File: src/rtl/clic_claim_pkg.sv
// clic_claim_pkg -- shared definitions for the CLIC claim engine.
// Holds the scan FSM state encoding, the CLIC interrupt register map
// (per-source word offset and byte lanes) and the per-source address helper.
package clic_claim_pkg;

  typedef enum logic [2:0] {
    ST_IDLE    = 3'd0,
    ST_REQ     = 3'd1,
    ST_WAIT    = 3'd2,
    ST_EVAL    = 3'd3,
    ST_PRESENT = 3'd4,
    ST_CLEAR   = 3'd5,
    ST_CWAIT   = 3'd6
  } state_t;

  // Per-source interrupt words start 4 KiB above the CLIC base.
  localparam logic [31:0] INT_OFFSET = 32'd4096;

  // Byte lanes of a source word: ip, ie, attr, ctl.
  localparam int IP_LSB   = 0;
  localparam int IE_LSB   = 8;
  localparam int ATTR_LSB = 16;
  localparam int CTL_LSB  = 24;

  // attr bit that marks an edge-triggered source (pending must be cleared).
  localparam int ATTR_EDGE_BIT = 1;

  // Byte address of the register word of source idx.
  function automatic logic [31:0] src_addr(input logic [31:0] base, input logic [31:0] idx);
    return base + INT_OFFSET + (idx << 2);
  endfunction

endpackage

File: src/rtl/clic_claim.sv
// clic_claim -- scans every CLIC source word over a simple request/ready bus
// when the CLIC signals a pending interrupt, picks the pending+enabled source
// with the highest ctl (lowest index on ties), presents it to the core and,
// for edge-triggered winners, clears its ip byte after the core acknowledges.
// Ports:
//   clk, rst            clock, synchronous active-high reset
//   clic_meip           interrupt pending indication from the CLIC
//   clic_valid/instr/addr/wdata/wstrb   bus request (wstrb 0 = read)
//   clic_rdata/ready    bus response
//   irq_valid/id/level  claimed interrupt towards the core, irq_ack accepts it
//   bus_error           sticky flag, set when any transaction times out
module clic_claim
  import clic_claim_pkg::*;
#(
  parameter int          clic_sources = 7,
  parameter logic [31:0] clic_base    = 32'h0,
  parameter int          clic_timeout = 4
) (
  input  logic                    clk,
  input  logic                    rst,
  input  logic                    clic_meip,
  output logic                    clic_valid,
  output logic                    clic_instr,
  output logic [31:0]             clic_addr,
  output logic [31:0]             clic_wdata,
  output logic [3:0]              clic_wstrb,
  input  logic [31:0]             clic_rdata,
  input  logic                    clic_ready,
  output logic                    irq_valid,
  output logic [clic_sources-1:0] irq_id,
  output logic [7:0]              irq_level,
  input  logic                    irq_ack,
  output logic                    bus_error
);

  localparam logic [clic_sources-1:0] IDX_LAST = {clic_sources{1'b1}};
  localparam logic [clic_sources-1:0] IDX_ONE  = {{(clic_sources-1){1'b0}}, 1'b1};
  localparam logic [clic_timeout-1:0] TMO_MAX  = {clic_timeout{1'b1}};
  localparam logic [clic_timeout-1:0] TMO_ONE  = {{(clic_timeout-1){1'b0}}, 1'b1};

  state_t                  state_r;
  logic [clic_sources-1:0] index_r;
  logic [clic_sources-1:0] best_id_r;
  logic [7:0]              best_level_r;
  logic                    best_edge_r;
  logic                    found_r;
  logic [31:0]             rdata_r;
  logic [clic_timeout-1:0] tmo_r;

  logic                    cand_s;
  logic                    take_s;
  logic                    found_next_s;
  logic [clic_sources-1:0] win_id_s;
  logic [7:0]              win_level_s;
  logic                    win_edge_s;
  logic                    last_s;
  logic                    tmo_done_s;
  logic [31:0]             next_addr_s;
  logic [31:0]             win_addr_s;
  logic                    unused_s;

  // Requests are never instruction fetches.
  assign clic_instr = 1'b0;

  // Lanes of the latched word that the selection does not look at.
  assign unused_s = ^{rdata_r[IE_LSB-1:IP_LSB+1], rdata_r[ATTR_LSB-1:IE_LSB+1],
                      rdata_r[CTL_LSB-1:ATTR_LSB+ATTR_EDGE_BIT+1], rdata_r[ATTR_LSB]};

  // Selection of the running best candidate and next-address arithmetic.
  always_comb begin
    cand_s       = rdata_r[IP_LSB] & rdata_r[IE_LSB];
    // Strict compare keeps the earlier (lower) index on equal ctl.
    take_s       = cand_s & (~found_r | (rdata_r[CTL_LSB +: 8] > best_level_r));
    found_next_s = found_r | take_s;
    if (take_s) begin
      win_id_s    = index_r;
      win_level_s = rdata_r[CTL_LSB +: 8];
      win_edge_s  = rdata_r[ATTR_LSB + ATTR_EDGE_BIT];
    end else begin
      win_id_s    = best_id_r;
      win_level_s = best_level_r;
      win_edge_s  = best_edge_r;
    end
    last_s      = (index_r == IDX_LAST);
    tmo_done_s  = (tmo_r == TMO_MAX);
    next_addr_s = src_addr(clic_base, 32'(index_r + IDX_ONE));
    win_addr_s  = src_addr(clic_base, 32'(best_id_r));
  end

  // Scan/claim/clear state machine with registered bus and core outputs.
  always_ff @(posedge clk) begin
    if (rst) begin
      state_r      <= ST_IDLE;
      index_r      <= '0;
      best_id_r    <= '0;
      best_level_r <= 8'h00;
      best_edge_r  <= 1'b0;
      found_r      <= 1'b0;
      rdata_r      <= 32'h0;
      tmo_r        <= '0;
      clic_valid   <= 1'b0;
      clic_addr    <= 32'h0;
      clic_wdata   <= 32'h0;
      clic_wstrb   <= 4'b0000;
      irq_valid    <= 1'b0;
      irq_id       <= '0;
      irq_level    <= 8'h00;
      bus_error    <= 1'b0;
    end else begin
      case (state_r)
        ST_IDLE: begin
          clic_valid <= 1'b0;
          if (clic_meip) begin
            state_r      <= ST_REQ;
            index_r      <= '0;
            best_id_r    <= '0;
            best_level_r <= 8'h00;
            best_edge_r  <= 1'b0;
            found_r      <= 1'b0;
            clic_valid   <= 1'b1;
            clic_addr    <= src_addr(clic_base, 32'd0);
            clic_wstrb   <= 4'b0000;
            clic_wdata   <= 32'h0;
          end
        end
        ST_REQ: begin
          clic_valid <= 1'b0;
          tmo_r      <= '0;
          state_r    <= ST_WAIT;
        end
        ST_WAIT: begin
          if (clic_ready) begin
            rdata_r <= clic_rdata;
            state_r <= ST_EVAL;
          end else if (tmo_done_s) begin
            // A lost response reads as an idle source.
            rdata_r   <= 32'h0;
            bus_error <= 1'b1;
            state_r   <= ST_EVAL;
          end else begin
            tmo_r <= tmo_r + TMO_ONE;
          end
        end
        ST_EVAL: begin
          best_id_r    <= win_id_s;
          best_level_r <= win_level_s;
          best_edge_r  <= win_edge_s;
          found_r      <= found_next_s;
          if (last_s) begin
            if (found_next_s) begin
              irq_valid <= 1'b1;
              irq_id    <= win_id_s;
              irq_level <= win_level_s;
              state_r   <= ST_PRESENT;
            end else begin
              state_r <= ST_IDLE;
            end
          end else begin
            index_r    <= index_r + IDX_ONE;
            clic_valid <= 1'b1;
            clic_addr  <= next_addr_s;
            clic_wstrb <= 4'b0000;
            state_r    <= ST_REQ;
          end
        end
        ST_PRESENT: begin
          if (irq_ack) begin
            irq_valid <= 1'b0;
            if (best_edge_r) begin
              // Edge-triggered: write zero into the ip byte only.
              clic_valid <= 1'b1;
              clic_addr  <= win_addr_s;
              clic_wstrb <= 4'b0001;
              clic_wdata <= 32'h0;
              state_r    <= ST_CLEAR;
            end else begin
              state_r <= ST_IDLE;
            end
          end
        end
        ST_CLEAR: begin
          clic_valid <= 1'b0;
          clic_wstrb <= 4'b0000;
          tmo_r      <= '0;
          state_r    <= ST_CWAIT;
        end
        ST_CWAIT: begin
          if (clic_ready) begin
            state_r <= ST_IDLE;
          end else if (tmo_done_s) begin
            bus_error <= 1'b1;
            state_r   <= ST_IDLE;
          end else begin
            tmo_r <= tmo_r + TMO_ONE;
          end
        end
        default: begin
          clic_valid <= 1'b0;
          state_r    <= ST_IDLE;
        end
      endcase
    end
  end

endmodule

File: config.mk
export PLATFORM = ihp-sg13g2
export DESIGN_NAME = clic_claim
export DESIGN_NICKNAME = d
export VERILOG_FILES = /design/src/rtl/clic_claim_pkg.sv /design/src/rtl/clic_claim.sv
export SDC_FILE = /design/constraint.sdc
export NUM_CORES = 1
export LEC_CHECK = 0
export ABC_CLOCK_PERIOD_IN_PS = 2300
export BUFFER_PORTS_ARGS = -buffer_cell sg13g2_buf_2
export CORE_MARGIN = 22
export CORE_UTILIZATION = 40
export CTS_CLUSTER_DIAMETER = 200
export DETAILED_ROUTE_END_ITERATION = 12
export GPL_TIMING_DRIVEN = 0
export SETUP_SLACK_MARGIN = 0.02
export SLEW_MARGIN = 20
export SYNTH_ARGS = -nofsm -noshare
export SYNTH_HDL_FRONTEND = slang
export SYNTH_SLANG_ARGS = --single-unit
File: constraint.sdc
create_clock -name clk -period 2.3 [get_ports clk]
set_input_delay 0.69 -clock clk [delete_from_list [all_inputs] [get_ports clk]]
set_output_delay 0.69 -clock clk [all_outputs]
set_load 0.05 [all_outputs]
**After elaboration in Yosys (flattened, before gate mapping)**

Index checks and enable logic that the tools add are counted.

- Flip-flop bits (word level): 149
- Latch bits: 0
- RAM bits: 0
- Memory bits (read-only): 0
- Input port bits: 37
- Output and inout bits: 87
- Memories: 0

- Add/sub/neg operators: 5
- $mul: 0
- Divide/modulo/power cells: 0
- Order comparisons: 1
- Equality and inequality tests: 19
- Shift-type cells: 0
- Multiplexer cells: 50
- Bitwise logic cells: 7
- Reductions and logical operators: 23

Operators with widths:

| cell | count |
|---|---|
| 32-bit 2-to-1 mux | 9 |
| 32-bit case mux with 3 select lines | 1 |
| 32-bit case mux with 2 select lines | 1 |
| 7-bit case mux with 2 select lines | 2 |
| 3-bit 2-to-1 mux | 9 |
| 4-bit 2-to-1 mux | 6 |
| 7-bit 2-to-1 mux | 3 |
| 3-bit case mux with 7 select lines | 1 |
| 2-bit inequality test (second input constant) | 9 |
| 8-bit 2-to-1 mux | 2 |
| 4-bit case mux with 4 select lines | 1 |
| 8-bit case mux with 2 select lines | 1 |
| 4-bit AND reduction | 4 |
| 3-bit AND reduction | 5 |
| 13-bit by 10-bit adder with 14-bit output (first input constant) | 1 |
| 13-bit by 9-bit adder with 14-bit output (first input constant) | 1 |
| 5-bit AND reduction | 2 |
| 2-bit nonzero test | 5 |
| 3-bit == test (second input constant) | 3 |
| 1-bit 2-to-1 mux | 9 |
| 7-bit by 1-bit adder with 8-bit output (second input constant) | 1 |
| 8-bit greater-than comparator | 1 |
| 4-bit case mux with 2 select lines | 1 |
| 7-bit by 1-bit adder with 7-bit output (second input constant) | 1 |
| other kinds (16) | 26 |

**Logic depth before layout (Yosys ltp)**

Gate-level depths: netlist of run 1.

- Depth after elaboration: 7
- Gate-level depth with buffers: 10
- Gate-level depth less buffers: 7

**Worst setup path after synthesis of run 1**

Ideal clock, no wire load.

- Path kind: input-to-reg
- From: in clic_meip
- To: reg clic_addr[2]
- Data arrival time: 1.458 ns
- Slack: 0.712 ns
- Stages: 9
- Path buffers: 3
- Cell sequence: mux2_1 nand2_1 a21o_1 buf_8 o21ai_1 buf_4 buf_8 nor2_2 nor3_1

- Cells in the longest elaborated chain, start to end: 2

Ends and longest elaborated chain:

| item | RTL line | text |
|---|---|---|
| start: declaration | clic_claim.sv:21 | `input logic clic_meip,` |
| 2-bit inequality test (no line) | -- |  |
| 5-bit AND reduction (no line) | -- |  |
| end signal: assignment | clic_claim.sv:121 | `clic_addr <= src_addr(clic_base, 32'd0);` |
| end signal: assignment | clic_claim.sv:161 | `clic_addr <= next_addr_s;` |
| end signal: assignment | clic_claim.sv:172 | `clic_addr <= win_addr_s;` |
| end: declaration | clic_claim.sv:24 | `output logic [31:0] clic_addr,` |

No other way between the ends.
A chain may end at the register's enable or synchronous reset.

**Worst setup path after layout of run 1**

- From: reg index_r[0]
- To: reg clic_addr[8]

- Cells in the longest elaborated chain, start to end: 4
- Elaborated cells on any way between the ends: 7

Ends and longest elaborated chain:

| item | RTL line | text |
|---|---|---|
| start: declaration | clic_claim.sv:42 | `logic [clic_sources-1:0] index_r;` |
| start signal: assignment | clic_claim.sv:159 | `index_r <= index_r + IDX_ONE;` |
| 7-bit by 1-bit adder with 8-bit output | clic_claim.sv:86 | `next_addr_s = src_addr(clic_base, 32'(index_r + IDX_ONE));` |
| 13-bit by 10-bit adder with 14-bit output | clic_claim_pkg.sv:30 | `return base + INT_OFFSET + (idx << 2);` |
| 32-bit 2-to-1 mux | clic_claim.sv:149 | `if (last_s) begin` |
| 32-bit case mux with 3 select lines | clic_claim.sv:110 | `case (state_r)` |

Several ways; a longest one is shown, not always the timed one. The select of a mux whose other input is x is not followed.

==> results of run 1 <==
metrics by stage:
stage | hold slack [ns] | util [%] | cell area, um^2
global route | 0.2959 | 51.21 | 9009
global placement | 0.2747 | 47.85 | 8417
floorplan | 0.2763 | - | 8027
finish | 0.2844 | 51.21 | 9009
detailed placement | 0.2734 | 48.67 | 8562
CTS | 0.2891 | 51.21 | 9009
synthesized netlist by cell type:
master / number
nand2b_2: 1
and4_1: 1
xnor2_1: 3
nand3b_1: 1
nor3_1: 26
a21o_1: 1
nand4_1: 2
or2_1: 2
buf_2: 1
nor2b_1: 16
dfrbpq_1: 70
a22oi_1: 15
buf_1: 76
nor2_2: 9
nand3_1: 6
nand2_1: 7
xor2_1: 8
tielo: 1
o21ai_1: 24
nand2b_1: 9
inv_1: 23
buf_16: 1
buf_8: 3
a21oi_1: 30
or3_1: 1
mux2_1: 24
nor4_1: 2
and3_1: 2
a221oi_1: 5
buf_4: 2
nor2_1: 56
and4_2: 1
and2_1: 20
a21oi_2: 1
nor4_2: 1
tiehi: 1
nor3_2: 3
cell families after synthesis:
logic type,count (synthesis),synth area share (%)
AOI/OAI and AO/OA,76,10.59
xor gates and xnor gates,11,2.247
buffers and inverters,106,11.70
DFF,70,48.27
muxes,24,6.129
other,2,0.2043
and+or+nand+nor,166,20.86
state kept, by name, summed over array words and instances (netlist names):
register / cells
rdata_r: 11
clic_addr: 9
best_level_r: 8
irq_level: 8
best_id_r: 7
index_r: 7
irq_id: 7
tmo_r: 4
state_r: 3
best_edge_r: 1
bus_error: 1
clic_valid: 1
clic_wstrb: 1
found_r: 1
irq_valid: 1
layout make-up:
type	instances	share of cell area [%]
clock buffers	17	4.350
multi-input cells	277	31.42
clock inverters	10	0.6042
inverters	23	1.390
repair buffers	63	5.942
flip-flops and latches	70	38.07
plain buffers	83	7.835
tie cells	129	10.39
how the worst min path moves through the flow:
stage,endpoint,slack [ns]
2_1_floorplan,tmo_r[3],0.28
3_3_place_gp,clic_addr[9],0.27
3_5_place_dp,clic_addr[9],0.27
4_1_cts,clic_addr[9],0.29
5_1_grt,clic_addr[9],0.30
6_report,clic_addr[9],0.28
routing by layer:
metal,part of all wire (%),routed length (um)
Metal2,55,8325
Metal3,43,6495
Metal4,1.6,244
Metal5,0,0
worst register-to-register path, stage delays in order (launching register included):
cell and delay (ns):
dfrbpq_1 0.26, and4_2 0.24, nand4_1 0.34, nand3_1 0.12, a21o_1 0.15, buf_8 0.08, buf_1 0.17, o21ai_1 0.08
buf_4 0.11, buf_8 0.08, buf_1 0.19, nor2_2 0.09, nor3_2 0.05
report_power, final:
part | internal [mW] | switching, mW | total [mW]
registers | 1.69 | 0.0152 | 1.70
clock network | 0.537 | 0.356 | 0.893
logic | 0.0930 | 0.246 | 0.339
total | 2.32 | 0.617 | 2.93
==> impl_metrics.ini, run 1 <==
[die]
dieHeight_um = 177.3
core_area_um2 = 17590
rows = 35
tap_cells = 0
num_io_pins = 124
start_util_pct = 40.39
chipWidth_um = 177.3
die_area_um2 = 31430

[logic_synthesis]
yosysSeqAreaShare_pct = 48.27
ys_top_cells_by_area = dfrbpq_1, buf_1, mux2_1
synth.cell_area_um2 = 7105
synth.top_cell.area_share_pct = 48.27
ys_ff_latch = 70
synth_top_area_cell = dfrbpq_1
synthDistinctLibCells = 37
netlist_instances = 455
yosysWarnings = 1
syn-mean-instance-area_um2 = 15.62

[setup_path]
worstSetupEndpoint = clic_addr[8]
worstSetupStartpoint = index_r[0]
cp.depth = 12
path_buf_inv = 5
r2r_setup_slack_ns = 0.22
r2r_cells = 12
worst_setup_path_end_kind = flip-flop
start_kind = flip-flop
crit_fanout = 8
r2r-end = clic_addr[8]
crit_path_max_incr_delay_ns = 0.34
critPathKind = reg -> reg
rr_startpoint = index_r[0]
crit_chain = and4_2 > nand4_1 > nand3_1 > a21o_1 > buf_8 > buf_1 > o21ai_1 > buf_4 > buf_8 > buf_1 > nor2_2 > nor3_2
arrival_ns = 2.29
critPathRequiredTime_ns = 2.52
critPathTopFamily = simple AND/OR/NAND/NOR gates
crit_slowest_cell = nand4_1

[timing]
setup_viol = 0
timing.final.crit_period_ns = 2.076
skew_ns = 0.003263
rsz0062_at_grt = false
final.period_utilization_pct = 90.27
fin_setup_tns_ns = 0
fmax_ghz = 0.4817
setup_slack_ns = 0.2239
slew_viol_final = 0
worst_pin_slew_ns = 0.3589
hold_viol = 0
relSlewSlack_pct = 85.69
drv_fanout = 1

[drt]
ant_nets = 0
routed_wl_mm = 15.07
num_vias = 3255
drt_iter0_drc = 108
drtPass1Iterations = 4
detail_route.wl_per_cell_um = 22.42
viasPerCell = 4.844
drc_errors = 0

[clock_network]
cts_hold_buffers = 0
clk_path_buf_depth = 2
cts_tree = done
cts_setup_buffers = 0
numCtsBuffers = 17
post_cts_resize_count = 0
clockRootBuffer = buf_4
clkTransAtPathRegs_ns = 0.03
cts.htree.levels = 4
worstSkewPairLatency_ns = 0.33
cts_sinks = 70

[global_routing]
grt_busiest_layer = Metal2
overflow = 0
grtUsagemetal3_pct = 10.09
grt_pass1_vias = 3399
track_usage_pct = 6.630
gr-usage-metal4_pct = 0
antenna_found_initial = 0
gr-usage-metal2_pct = 17.28
grt_pass1_wl_mm = 22.97
grt_max_degree = 17

[placed_design]
io_buffers = 43
place_ws_ns = 0.09730
placed_cells = 645
gp_routability_congestion = 0.5492
dp_hpwl_mm = 12.28

[finish]
seqCellArea_um2 = 3429
diodes = 0
final_nets = 701
final_cell_mix = buf_1, dfrbpq_1, tiehi
synthToLayoutAreaGrowth_pct = 26.79
drive_above_1_share_pct = 12.35
fin_cells = 672
fillers = 1069
final_common_cell = buf_1
multi_input_area_um2 = 2830

[pwr]
total_power_mw = 2.933
power_density_nw_per_um2 = 325.6
vdd_drop_max_uv = 2179
p_leak_nw = 569.0

[outcome]
status = finished with violations
violations = max-fanout violations

[hold_path]
hp-class = reg -> reg
holdPathStages = 2
hp-start = clic_addr[9]

[job]
drv_cap = 0
Note: power is estimated with default switching activity, not from simulation.
==> inputs of run 2 (changes only) <==
Settings changed: BUFFER_PORTS_ARGS -buffer_cell sg13g2_buf_2 to unset, DONT_BUFFER_PORTS set to 1.
==> run 2 against run 1 <==
Net effect:
- the flow still finishes with violations (max-fanout violations)
- first-iteration DRC count fell by 21%
- clock skew grew 0.0017 ns
- clock power decreased by 2%
- utilization decreased by 2.2 points
- register-to-register slack improved by 0.02 ns
- design area decreased by 4.3%
- worst setup slack better by 0.017 ns
- power down 1.3%
- largest power group unchanged
==> impl_metrics.ini, run 2 (same netlist as run 1, synthesis figures left out) <==
[placed_design]
dp_hpwl_mm = 12.04
gp_routability_congestion = 0.5497
io_buffers = 0
post_dp_cell_area_um2 = 8172

[clock_network]
clkTransAtPathRegs_ns = 0.03
cts.htree.levels = 4
clockRootBuffer = buf_4
cts_hold_buffers = 0
cts_tree = done
worstSkewPairLatency_ns = 0.33
post_cts_resize_count = 0
numCtsBuffers = 17
clk_path_buf_depth = 2
cts_setup_buffers = 0
cts_sinks = 70

[setup_path]
crit_fanout = 8
worstSetupStartpoint = index_r[0]
critPathKind = reg -> reg
r2r_cells = 12
arrival_ns = 2.27
r2r_setup_slack_ns = 0.24
rr_startpoint = index_r[0]
crit_path_max_incr_delay_ns = 0.34
crit_chain = and4_2 > nand4_1 > nand3_1 > a21o_1 > buf_8 > buf_1 > o21ai_1 > buf_4 > buf_8 > buf_1 > nor2_2 > nor3_1
start_kind = flip-flop
worst_setup_path_end_kind = flip-flop
crit_slowest_cell = nand4_1
r2r-end = clic_addr[5]
critPathRequiredTime_ns = 2.51
worstSetupEndpoint = clic_addr[5]

[die]
num_io_pins = 124
die_area_um2 = 31430
start_util_pct = 40.39
core_area_um2 = 17590
tap_cells = 0
chipWidth_um = 177.3
dieHeight_um = 177.3
rows = 35

[global_routing]
grt_max_degree = 17
grt_pass1_vias = 3260
antenna_found_initial = 0
grt_pass1_wl_mm = 22.17
track_usage_pct = 6.440
overflow = 0

[job]
drv_cap = 0

[timing]
rsz0062_at_grt = false
fmax_ghz = 0.4856
relSlewSlack_pct = 85.44
timing.final.crit_period_ns = 2.059
worst_pin_slew_ns = 0.3650
drv_fanout = 1
hold_viol = 0
fin_setup_tns_ns = 0
skew_ns = 0.004957
slew_viol_final = 0
final.period_utilization_pct = 89.54
setup_viol = 0

[finish]
largest_register = rdata_r
top_regs = rdata_r: 11 flops, clic_addr: 9 flops
final_nets = 658
largest_reg_flops = 11
diodes = 0
final_common_cell = buf_1
synthToLayoutAreaGrowth_pct = 21.30
stdcell_area_um2 = 8618
drive_above_1_share_pct = 6.359
final_cell_mix = buf_1, dfrbpq_1, tiehi

[hold_path]
hp-class = reg -> reg

[outcome]
violations = max-fanout violations
status = finished with violations

[drt]
routed_wl_mm = 14.64
num_vias = 3126
dr_wl_metal4_um = 240
detail_route.wl_per_cell_um = 23.27
highest_layer = Metal4
drc_errors = 0
drtPass1Iterations = 4
drt_iter0_drc = 85
dr_wl_metal3_mm = 6.453
ant_nets = 0
drt-metal2-wl_mm = 7.942
viasPerCell = 4.970

[pwr]
power_density_nw_per_um2 = 336.0
vdd_drop_max_uv = 2627
p_leak_nw = 593.9
[run 2: how the worst min path moves through the flow]
stage	slack, ns	startpoint	end	cells past startpoint
6_report	0.31	tmo_r[3]	tmo_r[3]	2
3_3_place_gp	0.29	tmo_r[3]	tmo_r[3]	2
5_1_grt	0.34	tmo_r[3]	tmo_r[3]	2
4_1_cts	0.31	tmo_r[3]	tmo_r[3]	2
3_5_place_dp	0.30	tmo_r[3]	tmo_r[3]	2
2_1_floorplan	0.28	tmo_r[3]	tmo_r[3]	2
[run 2: report_power, final]
group | total, mW | switching, mW | internal [mW]
clock network | 0.878 | 0.341 | 0.537
registers | 1.74 | 0.0494 | 1.69
logic | 0.282 | 0.205 | 0.0770
total | 2.90 | 0.595 | 2.30
[run 2: routing by layer]
metal   vias up  GRT usage, %
Metal5        -             0
Metal4        0       0.08736
Metal3       44         10.24
Metal2     1353         16.13
Metal1     1729             -
[run 2: critical path, delay by kind of cell, from the launching register on]
| family | cells | cell delay, ns |
|---|---|---|
| buffers and inverters | 5 | 0.62 |
| DFF | 1 | 0.25 |
| and+or+nand+nor | 5 | 0.82 |
| AOI/OAI and AO/OA | 2 | 0.24 |
[run 2: per-stage QoR]
| step | worst slack, ns | power [mW] | cells | hold slack (ns) | util (%) |
|---|---|---|---|---|---|
| final | 0.2407 | 2.896 | 629 | 0.3093 | 48.99 |
| after global routing | 0.06046 | 2.992 | 629 | 0.3410 | 48.99 |
| after CTS | 0.2235 | 2.911 | 629 | 0.3087 | 48.99 |
| after detailed placement | 0.1588 | 2.026 | 602 | 0.2968 | 46.46 |
| after global placement | 0.6055 | 2.013 | 582 | 0.2948 | 45.63 |
| after floorplan | 0.7121 | 1.980 | 582 | 0.2763 | - |
[run 2: final cells by class]
type | instances | area, um^2
sequential | 70 | 3429
multi-input combinational | 277 | 2830
clock inverter | 10 | 54.43
timing repair buffer | 20 | 145.2
buffer | 83 | 705.8
clock buffer | 17 | 391.9
inverter | 23 | 125.2
fill | 1044 | 8972
tie | 129 | 936.2
